<file path="src/rtl/branch_predictor_btb.sv">
`default_nettype none
// ============================================================================
// Module      : branch_predictor_btb
// Description : Direct-mapped branch target buffer with 2-bit saturating
//               direction counters, tag check and a saturating mispredict count.
// Revision    : 1.0 - initial release
// ============================================================================
module branch_predictor_btb #(
  parameter int ENTRIES = 8,
  parameter int MISS_W  = 16,
  localparam int IDX_W  = $clog2(ENTRIES),
  localparam int TAG_W  = 32 - IDX_W - 2
) (
  input  logic              CLK,
  input  logic              RST,
  // fetch-side lookup
  input  logic [31:0]       pc,
  input  logic              lookup_en,
  output logic              predict,
  output logic [31:0]       br_target_O,
  output logic [IDX_W-1:0]  index_O,
  output logic              hit,
  // execute-side update
  input  logic              update_en,
  input  logic [IDX_W-1:0]  index_update,
  input  logic [TAG_W-1:0]  update_tag,
  input  logic              br_taken,
  input  logic [31:0]       br_target_I,
  input  logic              predicted,
  input  logic              flush_btb,
  output logic [MISS_W-1:0] mispredict_cnt
);

  localparam logic [1:0]        c_ctr_rst   = 2'b01;
  localparam logic [1:0]        c_ctr_alloc = 2'b10;
  localparam logic [MISS_W-1:0] c_miss_max  = '1;

  logic [ENTRIES-1:0] r_valid;
  logic [TAG_W-1:0]   r_tag    [ENTRIES];
  logic [31:0]        r_target [ENTRIES];
  logic [1:0]         r_ctr    [ENTRIES];
  logic [MISS_W-1:0]  r_miss_cnt;

  logic [IDX_W-1:0]   w_idx;
  logic [TAG_W-1:0]   w_tag;
  logic               w_upd_hit;
  logic               w_upd_ok;
  logic [1:0]         w_ctr_cur;
  logic [1:0]         w_ctr_next;
  logic               w_mispredict;

  // Address bits [1:0] and lookup_en do not influence predictor state.
  logic w_unused;
  assign w_unused = &{1'b0, pc[1:0], lookup_en};

  // ---------------------------------------------------------------- lookup
  assign w_idx       = pc[IDX_W+1:2];
  assign w_tag       = pc[31:IDX_W+2];
  assign hit         = r_valid[w_idx] && (r_tag[w_idx] == w_tag);
  assign predict     = hit && r_ctr[w_idx][1];
  assign br_target_O = r_target[w_idx];
  assign index_O     = w_idx;

  // ---------------------------------------------------------------- update
  assign w_upd_ok   = update_en && !flush_btb;
  assign w_upd_hit  = r_valid[index_update] && (r_tag[index_update] == update_tag);
  assign w_ctr_cur  = r_ctr[index_update];

  always_comb begin
    w_ctr_next = w_ctr_cur;
    if (!w_upd_hit) begin
      w_ctr_next = c_ctr_alloc;
    end else if (br_taken) begin
      if (w_ctr_cur != 2'b11) w_ctr_next = w_ctr_cur + 2'b01;
    end else begin
      if (w_ctr_cur != 2'b00) w_ctr_next = w_ctr_cur - 2'b01;
    end
  end

  // A taken branch always (re)writes tag/target/valid: on a hit the tag is
  // unchanged, on a miss this is the allocation.
  always_ff @(posedge CLK) begin
    if (RST) begin
      r_valid <= '0;
      for (int i = 0; i < ENTRIES; i++) begin
        r_tag[i]    <= '0;
        r_target[i] <= '0;
        r_ctr[i]    <= c_ctr_rst;
      end
    end else if (flush_btb) begin
      r_valid <= '0;
    end else if (w_upd_ok) begin
      if (w_upd_hit || br_taken) begin
        r_ctr[index_update] <= w_ctr_next;
      end
      if (br_taken) begin
        r_valid[index_update]  <= 1'b1;
        r_tag[index_update]    <= update_tag;
        r_target[index_update] <= br_target_I;
      end
    end
  end

  // ------------------------------------------------------ mispredict count
  // Counted regardless of flush: the branch still resolved wrongly.
  assign w_mispredict = update_en && (predicted != br_taken);

  always_ff @(posedge CLK) begin
    if (RST) begin
      r_miss_cnt <= '0;
    end else if (w_mispredict && (r_miss_cnt != c_miss_max)) begin
      r_miss_cnt <= r_miss_cnt + 1'b1;
    end
  end

  assign mispredict_cnt = r_miss_cnt;

endmodule
`default_nettype wire

</file>
<file path="config.mk">
export PLATFORM = asap7
export DESIGN_NAME = branch_predictor_btb
export DESIGN_NICKNAME = d
export VERILOG_FILES = /design/src/rtl/branch_predictor_btb.sv
export SDC_FILE = /design/constraint.sdc
export NUM_CORES = 1
export LEC_CHECK = 0
export BUFFER_PORTS_ARGS = -buffer_cell BUFx4_ASAP7_75t_R
export CAP_MARGIN = 20
export CORE_ASPECT_RATIO = 1.4
export CORE_MARGIN = 1.5
export CORE_UTILIZATION = 63
export CORNER = BC
export CTS_BUF_LIST = BUFx8_ASAP7_75t_R
export DETAILED_ROUTE_END_ITERATION = 8
export HOLD_SLACK_MARGIN = 3.0
export PLACE_DENSITY_LB_ADDON = 0.08
export SYNTH_ARGS = -nofsm -noshare
export SYNTH_HDL_FRONTEND = slang
export SYNTH_SLANG_ARGS = --single-unit
</file>
<file path="constraint.sdc">
# times in ps, capacitances in fF
create_clock -name CLK -period 397 [get_ports CLK]
set_clock_uncertainty 10 [all_clocks]
set_input_delay 19.85 -clock CLK [delete_from_list [all_inputs] [get_ports CLK]]
set_output_delay 19.85 -clock CLK [all_outputs]
set_load 0.5 [all_outputs]
</file>
==> results of run 1 <==
## cell families (layout without fill, tap and decap cells)
| kind of cell | count (synthesis) | in the layout | synth area share [%] |
|---|---|---|---|
| AOI/OAI and AO/OA | 1035 | 1035 | 31.7 |
| buffers and inverters | 839 | 1121 | 12.6 |
| and+or+nand+nor | 583 | 583 | 14.1 |
| DFF | 512 | 512 | 40.0 |
| xor gates and xnor gates | 36 | 36 | 1.55 |
| adders and majority gates | 2 | 2 | 0.0703 |
## repair_timing
item	CTS	global route
gates resized for setup	0	0
hold buffers	287	0
endpoints found under the hold margin	499	0
## metal layers
metal  vias to the layer above  wire length [µm]  GRT usage [%]
M1                       11300                 -              -
M7                           -                 0              0
M2                       16600              2980           32.8
M6                           0                 0              0
M4                         333              1430           3.23
M3                        2675              5410           35.9
M5                           0               399           3.96
## sequential cells by signal, summed over array words and instances (netlist names)
name	count
mispredict_cnt	16
r_tag	216
r_ctr	16
r_valid	8
r_target	256
## worst max-delay path, stage by stage
cell     delay (ps)
BUFx6f           21
INVx1            63
OA211x2          57
AO21x1           17
OA21x2           18
XOR2x2           22
OR4x1            27
OR3x1            26
NOR3x1           18
AND3x1           24
BUFx4            18
## cells in the mapped netlist (2+ instances only)
library cell | count | area [µm²]
INVx1 | 514 | 22.5
DFFHQNx1 | 512 | 149
AO32x1 | 498 | 58.1
BUFx2 | 300 | 21.9
NAND2x1 | 267 | 23.4
OA211x2 | 225 | 26.2
AO21x1 | 140 | 12.2
OR3x1 | 110 | 9.62
NOR2x1 | 79 | 6.91
OA21x2 | 76 | 7.76
AND2x2 | 33 | 2.89
AND3x1 | 31 | 2.71
AO221x1 | 22 | 3.21
XNOR2x2 | 20 | 3.21
OR2x2 | 17 | 1.49
OR4x1 | 17 | 1.74
AND4x1 | 16 | 1.63
XOR2x2 | 16 | 2.57
BUFx3 | 15 | 1.31
OAI21x1 | 15 | 1.75
AOI21x1 | 10 | 1.17
OAI22x1 | 10 | 1.46
AOI22x1 | 7 | 1.02
OA22x2 | 7 | 1.02
BUFx6f | 6 | 0.875
AO211x2 | 5 | 1.17
AOI211x1 | 5 | 0.875
OA33x2 | 5 | 0.729
AND5x2 | 4 | 1.17
AO22x1 | 4 | 0.525
OA222x2 | 4 | 0.700
BUFx4f | 3 | 0.350
NAND3x1 | 3 | 0.481
AND5x1 | 2 | 0.233
MAJx2 | 2 | 0.262
## stage by stage
step	setup slack (ps)	hold WS (ps)	area, µm²
floorplan	104	13.3	373
global placement	28.1	32.0	379
detailed placement	25.9	32.4	379
CTS	28.8	3.04	413
global route	20.9	3.64	413
finish	18.5	5.99	413
## cell type report
type	count	area [µm²]
well taps	212	6.18
multi-input cells	1656	177
flip-flops and latches	512	149
inverters	515	22.6
fillers	3159	175
clock inverters	24	1.15
clock buffers	69	12.1
repair buffers	513	44.3
## power by group through the flow
| stage | Sequential, mW | Clock (mW) | Combinational [mW] |
|---|---|---|---|
| global placement | 2.04 | 0 | 0.498 |
| floorplan | 2.04 | 0 | 0.381 |
| finish | 1.98 | 1.49 | 0.565 |
| global route | 1.98 | 1.55 | 0.579 |
| detailed placement | 2.04 | 0 | 0.502 |
| CTS | 1.98 | 1.48 | 0.554 |
## final timing paths
| kind | slack (ps) | start | depth (start not counted) | end |
|---|---|---|---|---|
| max reg2reg | 66 | r_tag[1][26]$_SDFFCE_PN0P_ | 12 | r_ctr[3][1]$_SDFFCE_PN0P_ |
| min | 6 | update_tag[14] | 5 | r_tag[3][14]$_SDFFCE_PN0P_ |
| max | 18 | pc[3] | 11 | predict |
| min reg2reg | 34 | r_target[0][0]$_SDFFCE_PN0P_ | 2 | r_target[0][0]$_SDFFCE_PN0P_ |
==> summary.log, run 1 <==
qor: yosys.mean_instance_size_in_the_synthesized_netlist 0.124 µm²
qor: global_route.first_global_vias 27600
qor: route.detail_route.wl_per_cell 2.92 µm
qor: timing.timing_worst_slew_pin_value 177 ps
qor: timing.grt_setup_unrepaired false
qor: clock_tree.worstSkewPairLatency 71 ps
qor: pwr.p_sw_share 25.1%
qor: global_route.maximum_number_of_pins_on_one_net_before_global_route_repair 112
qor: route.num_vias 30900
qor: critical_path.criticalPathCategory primary input to primary output
qor: floorplan.dieHeight 31.8 µm
qor: timing.setup_violations 0
qor: yosys.mapped_cells 3007
qor: pwr.share_comb_of_total_power 14.0%
qor: floorplan.core.rowCount 106
qor: floorplan.core_area 587 µm²
qor: clock_tree.cts.reportedPaths.clkPinSlew 13 ps
qor: timing.hold_violations 0
qor: finish.finish.utilization 70.3%
qor: yosys.synth_top_flop_cell DFFHQNx1
qor: timing.setup_total_negative_slack 0 ps
qor: yosys.netlist_area 373 µm²
qor: finish.final_cell_count_no_fill 3501
qor: route.ant_nets 0
qor: finish.final_cell_mix 534 x INVx1, 512 x DFFHQNx1, 498 x AO32x1
qor: route.vias_per_inst 8.84
qor: placed_design.placed_cells 3121
qor: critical_path.crit_required 367 ps
qor: yosys.synth_sequential_area_ratio 40.0%
qor: clock_tree.cts_root_buf BUFx8
qor: pwr.power.net_switching 1.01 mW
qor: run.cap_viol_max_count 0
qor: critical_path.crit_arrival 349 ps
qor: yosys.ys_ff_latch 512
qor: clock_tree.tritoncts done
qor: pwr.sequential_fraction_of_design_power 49.1%
qor: timing.maximum_clock_frequency 2.64 GHz
qor: floorplan.boundaryPins 154
qor: critical_path.worstSetupEndpointType primary output
qor: critical_path.setup.worst_path.start_class primary input
qor: timing.finalCriticalPeriod 379 ps
qor: floorplan.total_die_area 750 µm²
qor: clock_tree.cts_setup_buffers 0
qor: route.drt_first_iter_violations 1113
qor: placed_design.portBuffers 150
qor: yosys.synth-async-reset-ratio 0%
qor: clock_tree.cts_max_path_buffers 3
qor: finish.mostFrequentLayoutCell INVx1
qor: finish.layout-drive-gt1-share 30.6%
qor: hold_path.worstHoldPathType primary input to flip-flop
qor: global_route.track_usage 15.8%
qor: route.drt-total-wl 10.2 mm
qor: pwr.power_density_normalized_to_cell_area 9760 mW/mm²
qor: timing.worst_slew_margin_rel 44.7%
qor: placed_design.hpwl 6.03 mm
qor: clock_tree.tritoncts_num_sinks 512
qor: pwr.p_leak 270 nW
qor: clock_tree.cts_buffers 54
qor: run_status.status complete, no violations
qor: pwr.vdd_ir_drop_max 4300 µV
qor: finish.antenna_cells_inserted 0
qor: floorplan.initial_cell_density_of_the_core 63.6%
qor: global_route.grt_overflow 0
qor: route.detailed_route_drc_error_count 0
qor: yosys.ys.warnings.count 1
qor: timing.slew_violations 0
qor: critical_path.critical_path_peak_fanout 39
qor: clock_tree.clock_tree.htree_level_count 2
qor: floorplan.die_w 23.6 µm
qor: route.initial_drt_pass_iterations 4
qor: global_route.grt_pass1_wl 15.1 mm
qor: pwr.internal_power 3.02 mW
qor: pwr.report.power.total 4.03 mW
qor: finish.nets 3353
qor: yosys.synth.distinct_cells 42
qor: timing.post-route-period-util 95.3%
qor: placed_design.place.gp.congestion 0.587
qor: yosys.synth_nets 3108
qor: pwr.share_clk_of_total_power 36.9%
qor: finish.syn2layout_area_growth 10.5%
No activity file was read; power rests on OpenSTA's default activity.
==> run 2: changes to the inputs <==
Settings changed: ABC_AREA set to 1.
==> run 2 against run 1 <==
  * Clock power down 3%
  * Flip-flop and latch count unchanged
  * Area after synthesis up 11%
  * Sequential power about the same
  * Via count up 8.7%
  * Utilization down 0.82 points
  * Register-to-register slack better by 36 ps
  * Highest routed layer is now M6
==> summary.log, run 2 <==
qor: yosys.mean_instance_size_in_the_synthesized_netlist 0.118 µm²
qor: route.drt-total-wl 11.1 mm
qor: clock_tree.clock_tree.htree_level_count 2
qor: finish.layout-drive-gt1-share 18.5%
qor: run.cap_viol_max_count 0
qor: route.detailed_route_drc_error_count 0
qor: yosys.synth_largest_type_area_fraction 36.2%
qor: finish.final_cell_count_no_fill 4005
qor: placed_design.placement.cell_area 416 µm²
qor: run_status.status complete, no violations
qor: finish.mostFrequentLayoutCell INVx1
qor: global_route.track_usage 15.8%
qor: floorplan.dieHeight 33.3 µm
qor: critical_path.crit_required 367 ps
qor: critical_path.critical_path.slowest_cell BUFx3
qor: yosys.post-synth-top-count-cell INVx1
qor: yosys.synth_sequential_area_ratio 36.2%
qor: critical_path.crit_path_max_cell_delay 66 ps
qor: global_route.first_global_vias 31000
qor: floorplan.core.rowCount 111
qor: timing.final_hold_slack 8.37 ps
qor: clock_tree.cts_repair_resize_count 0
qor: global_route.grt_overflow 0
qor: timing.hold_violations 0
qor: critical_path.regToRegEndpoint r_ctr[1][0]$_SDFFCE_PN1P_
qor: yosys.ys.warnings.count 1
qor: route.ant_nets 0
qor: global_route.grt_pass1_wl 16.7 mm
qor: timing.post-route-period-util 87.5%
qor: finish.total_of_fill_cells_in_the_finished_design 3441
qor: timing.setup_violations 0
qor: finish.registers.top_by_ff_count r_target
qor: critical_path.criticalPathCategory primary input to primary output
qor: timing.worst_slew_margin_rel 35.8%
qor: route.detailroute.wirelength.m4 1.46 mm
qor: route.detail_route.wl_per_cell 2.78 µm
qor: finish.stdcell_area 450 µm²
qor: timing.finalCriticalPeriod 347 ps
qor: finish.largest_register_ffs 256
qor: timing.setup_total_negative_slack 0 ps
qor: route.initial_drt_pass_iterations 4
qor: yosys.ys_ff_latch 512
qor: clock_tree.cts_setup_buffers 0
qor: finish.final_cell_mix 650 x INVx1, 596 x AO21x1, 512 x DFFHQNx1
qor: global_route.maximum_number_of_pins_on_one_net_before_global_route_repair 93
qor: critical_path.cpLargestDelayFamily buffers and inverters
qor: clock_tree.cts_max_path_buffers 3
qor: clock_tree.tritoncts_num_sinks 512
qor: route.num_vias 33600
qor: critical_path.crit_chain BUFx4, BUFx6f, BUFx3, AO21x1, AOI22x1, OAI21x1, NOR3x1, NAND3x1, NOR3x1, BUFx4
qor: yosys.synth.distinct_cells 41
qor: clock_tree.cts_root_buf BUFx8
qor: placed_design.portBuffers 150
qor: clock_tree.cts_buffers 55
qor: floorplan.initial_cell_density_of_the_core 63.8%
qor: critical_path.ff2ff_path_depth 14
qor: critical_path.startpoint pc[3]
qor: pwr.p_leak 276 nW
qor: yosys.synth_top_area_cells DFFHQNx1 36%, AO32x1 13%, AO21x1 13%, INVx1 6.6%, NAND2x1 5.1%
qor: finish.antenna_cells_inserted 0
qor: placed_design.place.gp.congestion 0.588
qor: yosys.ys_top_cells_by_count 625 x INVx1, 596 x AO21x1, 512 x DFFHQNx1, 472 x AO32x1, 286 x BUFx2
qor: yosys.netlist.top_cell.by_area DFFHQNx1
qor: floorplan.total_die_area 820 µm²
qor: yosys.synth_top_flop_cell DFFHQNx1
qor: pwr.report.power.total 4.05 mW
qor: clock_tree.cts.reportedPaths.clkPinSlew 12 ps
qor: timing.slew_violations 0
qor: route.m3WireLength 6.09 mm
qor: clock_tree.tritoncts done
qor: clock_tree.worstSkewPairLatency 72 ps
qor: timing.timing_worst_slew_pin_value 206 ps
qor: yosys.synth-async-reset-ratio 0%
qor: route.route.layer.m2.wl 3.23 mm
qor: timing.grt_setup_unrepaired false
qor: route.drt_first_iter_violations 808
qor: critical_path.endpoint predict
qor: pwr.vdd_ir_drop_max 3880 µV
qor: critical_path.worstReg2RegStart r_tag[4][23]$_SDFFCE_PN0P_
qor: floorplan.die_w 24.6 µm
qor: route.vias_per_inst 8.40
qor: finish.syn2layout_area_growth 8.86%
qor: critical_path.crit_arrival 318 ps
qor: finish.reg.largest.list r_target: 256 flops, r_tag: 216 flops
qor: placed_design.placed_cells 3622
qor: yosys.synth_nets 3600
qor: critical_path.critical_path_peak_fanout 67
qor: floorplan.boundaryPins 154
qor: placed_design.hpwl 6.57 mm
qor: hold_path.worstHoldPathType primary input to flip-flop
qor: pwr.power_density_normalized_to_cell_area 9000 mW/mm²
qor: timing.maximum_clock_frequency 2.88 GHz
qor: critical_path.worstSetupEndpointType primary output
qor: critical_path.timing.critical_path.depth 10
qor: floorplan.core_area 647 µm²
qor: critical_path.timing.critical_path.buf_inv 4
qor: yosys.mapped_cells 3499
qor: critical_path.setup.worst_path.start_class primary input
qor: finish.multi_input_logic_area 208 µm²
qor: finish.ff_latch_area 149 µm²
qor: critical_path.timing.reg2reg.setup_slack 101 ps
qor: finish.nets 3843
qor: yosys.netlist_area 413 µm²
-- run 2: cell count changes after synthesis, sizes merged, moves of 37 or more --
cell,delta
OAI21,+124
NOR2,+129
NAND3,+37
OA211,-224
AO21,+456
AOI21,+147
OA21,-58
OR3,-109
INV,+113
-- run 2: cell families (layout without fill, tap and decap cells) --
logic type / Yosys count / in the layout / synth area share [%]
AOI/OAI and AO/OA: 1410 / 1410 / 35.8
xor gates and xnor gates: 28 / 28 / 1.09
buffers and inverters: 967 / 1251 / 13.5
DFF: 512 / 512 / 36.2
and+or+nand+nor: 582 / 582 / 13.5
-- run 2: final cells by class --
class | instances | area share [%]
clock buffer | 64 | 2.49
clock inverter | 34 | 0.386
inverter | 628 | 6.14
multi-input combinational | 2020 | 46.3
sequential | 512 | 33.2
tap | 222 | 1.44
timing repair buffer | 525 | 10.1
-- run 2: repair_timing --
action | CTS | global route
setup endpoints to repair | 0 | 0
hold buffers | 285 | 0
endpoints found under the hold margin | 507 | 0
-- run 2: metrics by stage --
step           util, %  worst slack, ps
2_1_floorplan        -              112
3_3_place_gp      64.2             26.1
3_5_place_dp      64.2             25.7
4_1_cts           69.4             74.7
5_1_grt           69.4             55.4
6_report          69.4             49.5
-- run 2: how the worst min path moves through the flow --
stage / from / to / slack [ps] / cells past startpoint
after global routing: update_tag[3] / r_tag[2][3]$_SDFFCE_PN0P_ / 4 / 5
final: update_tag[21] / r_tag[7][21]$_SDFFCE_PN0P_ / 8 / 5
after floorplan: br_target_I[0] / r_target[0][0]$_SDFFCE_PN0P_ / 15 / 1
after global placement: r_ctr[3][1]$_SDFFCE_PN0P_ / r_ctr[3][1]$_SDFFCE_PN0P_ / 25 / 1
after CTS: predicted / mispredict_cnt[15]$_SDFFE_PP0P_ / 3 / 7
after detailed placement: r_ctr[1][1]$_SDFFCE_PN0P_ / r_ctr[1][1]$_SDFFCE_PN0P_ / 25 / 1
-- run 2: layer usage --
metal,track usage (%),part of all wire (%),vias up
M1,-,-,12500
M2,32.0,29,18100
M3,37.2,55,2679
M4,3.04,13,310
M5,3.49,3.1,2
M6,0,0.018,0
M7,0,0,-
-- run 2: where the power goes --
group	total (mW)	switching, mW	internal [mW]
registers	1.98	0.00970	1.97
logic	0.614	0.367	0.247
clock network	1.45	0.704	0.748
total	4.05	1.08	2.97
-- run 2: worst register-to-register path, stage delays in order (launching register included) --
cell      delay, ps
DFFHQNx1         44
NOR2x1           16
INVx1            12
AOI21x1           9
OAI21x1          18
NAND3x1          20
NAND2x1          16
NOR2x1           10
NAND2x1          10
NOR2x1           11
NAND2x1          12
OAI21x1          32
NAND3x1          37
NOR2x1           15
AOI21x1          13
==> run 3: changes to the inputs <==
Settings changed: CTS_BUF_LIST BUFx8_ASAP7_75t_R to BUFx4_ASAP7_75t_R BUFx8_ASAP7_75t_R, CTS_CLUSTER_DIAMETER set to 8.
==> run 3 against run 2 <==
  * Combinational power hardly changed
  * Sequential power hardly changed
  * Design area is 0.34% higher
  * Wire length is 0.42% lower
  * Utilization is 0.24 points higher
  * Clock power is 12% higher
  * Critical endpoint unchanged
==> summary.log, run 3 (synthesis results as in run 2) <==
qor: pwr.vdd_ir_drop_max 4430 µV
qor: global_route.track_usage 15.7%
qor: clock_tree.cts_repair_resize_count 0
qor: timing.maximum_clock_frequency 2.88 GHz
qor: placed_design.place.gp.congestion 0.588
qor: hold_path.min_from update_tag[24]
qor: finish.registers.top_by_ff_count r_target
qor: critical_path.crit_path_max_cell_delay 68 ps
qor: timing.worst_slew_margin_rel 36.5%
qor: timing.slew_violations 0
qor: global_route.grt_pass1_wl 16.6 mm
qor: clock_tree.clock_tree.htree_level_count 2
qor: critical_path.regToRegEndpoint r_ctr[1][0]$_SDFFCE_PN1P_
qor: clock_tree.cts_root_buf BUFx8
qor: clock_tree.cts.reportedPaths.clkPinSlew 12 ps
qor: pwr.report.power.total 4.22 mW
qor: floorplan.dieHeight 33.3 µm
qor: global_route.first_global_vias 31000
qor: critical_path.setup.worst_path.start_class primary input
qor: run.cap_viol_max_count 0
qor: critical_path.timing.reg2reg.setup_slack 100 ps
qor: critical_path.crit_required 367 ps
qor: route.initial_drt_pass_iterations 4
qor: clock_tree.tritoncts_num_sinks 512
qor: route.drt_first_iter_violations 886
qor: timing.post-route-period-util 87.4%
qor: clock_tree.worstSkewPairLatency 70 ps
qor: floorplan.initial_cell_density_of_the_core 63.8%
qor: critical_path.crit_arrival 317 ps
qor: floorplan.die_w 24.6 µm
qor: critical_path.critical_path_peak_fanout 67
qor: timing.grt_setup_unrepaired false
qor: pwr.p_leak 278 nW
qor: finish.nets 3836
qor: route.drt-total-wl 11.1 mm
qor: placed_design.hpwl 6.57 mm
qor: finish.largest_register_ffs 256
qor: route.ant_nets 0
qor: timing.setup_total_negative_slack 0 ps
qor: placed_design.portBuffers 150
qor: critical_path.crit_chain BUFx4, BUFx6f, BUFx3, AO21x1, AOI22x1, OAI21x1, NOR3x1, NAND3x1, NOR3x1, BUFx4
qor: global_route.maximum_number_of_pins_on_one_net_before_global_route_repair 93
qor: finish.final_cell_mix 622 x INVx1, 596 x AO21x1, 512 x DFFHQNx1
qor: hold_path.min_delay_worst_endpoint r_tag[7][24]$_SDFFCE_PN0P_
qor: hold_path.worstHoldPathType primary input to flip-flop
qor: critical_path.worstReg2RegStart r_tag[4][23]$_SDFFCE_PN0P_
qor: critical_path.ff2ff_path_depth 14
qor: run_status.status complete, no violations
qor: critical_path.worstSetupEndpointType primary output
qor: floorplan.core_area 647 µm²
qor: finish.layout-drive-gt1-share 19.1%
qor: clock_tree.cts_buffers 55
qor: floorplan.core.rowCount 111
qor: floorplan.total_die_area 820 µm²
qor: timing.setup_violations 0
qor: finish.antenna_cells_inserted 0
qor: route.vias_per_inst 8.45
qor: critical_path.critical_path.slowest_cell BUFx3
qor: floorplan.boundaryPins 154
qor: route.detail_route.wl_per_cell 2.77 µm
qor: route.num_vias 33800
qor: clock_tree.cts_max_path_buffers 3
qor: finish.syn2layout_area_growth 9.24%
qor: clock_tree.tritoncts done
qor: critical_path.criticalPathCategory primary input to primary output
qor: timing.hold_violations 0
qor: timing.timing_worst_slew_pin_value 203 ps
qor: finish.mostFrequentLayoutCell INVx1
qor: pwr.power_density_normalized_to_cell_area 9350 mW/mm²
qor: route.detailed_route_drc_error_count 0
qor: hold_path.min_delay_path_depth 5
qor: finish.reg.largest.list r_target: 256 flops, r_tag: 216 flops
qor: timing.finalCriticalPeriod 347 ps
qor: global_route.grt_overflow 0
run 3: changes by cell type in the layout (fill, tap and decap cells not counted), sizes merged:
cell,delta
INV,-25
BUF,+19
run 3: timing repair:
action | CTS | global route
hold buffers | 278 | 0
endpoints found under the hold margin | 506 | 0
setup endpoints to repair | 0 | 0
setup buffers | 0 | 0
run 3: metal layers:
metal  routed length (µm)  part of all wire [%]  track usage (%)  vias to the layer above
M1                      -                     -                -                    12500
M2                   3190                    29             31.9                    18200
M3                   6040                    55             37.0                     2841
M4                   1520                    14             3.22                      296
M5                    328                   3.0             3.14                        0
M6                      0                     0                0                        0
M7                      0                     0                0                        -
run 3: metrics by stage:
step	setup slack, ps	cells	instance area, µm²	util, %	hold WS, ps
floorplan	112	3499	413	-	15.0
global placement	26.1	3622	416	64.2	24.9
detailed placement	25.7	3622	416	64.2	25.2
CTS	74.8	3999	451	69.7	3.20
global route	55.0	3999	451	69.7	4.70
finish	49.9	3999	451	69.7	7.88
run 3: worst max-delay path: cells and delay by family:
kind                   cells  cell delay, ps
buffers and inverters      4             128
AO/OA/AOI/OAI              3              61
AND/OR/NAND/NOR            3              49
run 3: area by class of cell:
cell class | count | area (µm²)
clock inverter | 9 | 0.700
fill | 3442 | 196
tap | 222 | 6.47
inverter | 628 | 27.6
sequential | 512 | 149
timing repair buffer | 518 | 44.7
clock buffer | 90 | 14.3
multi-input combinational | 2020 | 208
run 3: report_power, final:
| part | internal, mW | switching, mW |
|---|---|---|
| registers | 1.97 | 0.00970 |
| logic | 0.246 | 0.366 |
| clock network | 0.920 | 0.706 |
run 3: worst max-delay path by stage:
stage,start,endpoint,cells past startpoint
floorplan,index_update[0],r_ctr[0][1]$_SDFFCE_PN0P_,17
global placement,index_update[0],r_ctr[1][0]$_SDFFCE_PN1P_,16
detailed placement,index_update[0],r_ctr[0][0]$_SDFFCE_PN1P_,16
CTS,pc[3],predict,10
global route,pc[3],predict,10
finish,pc[3],predict,10
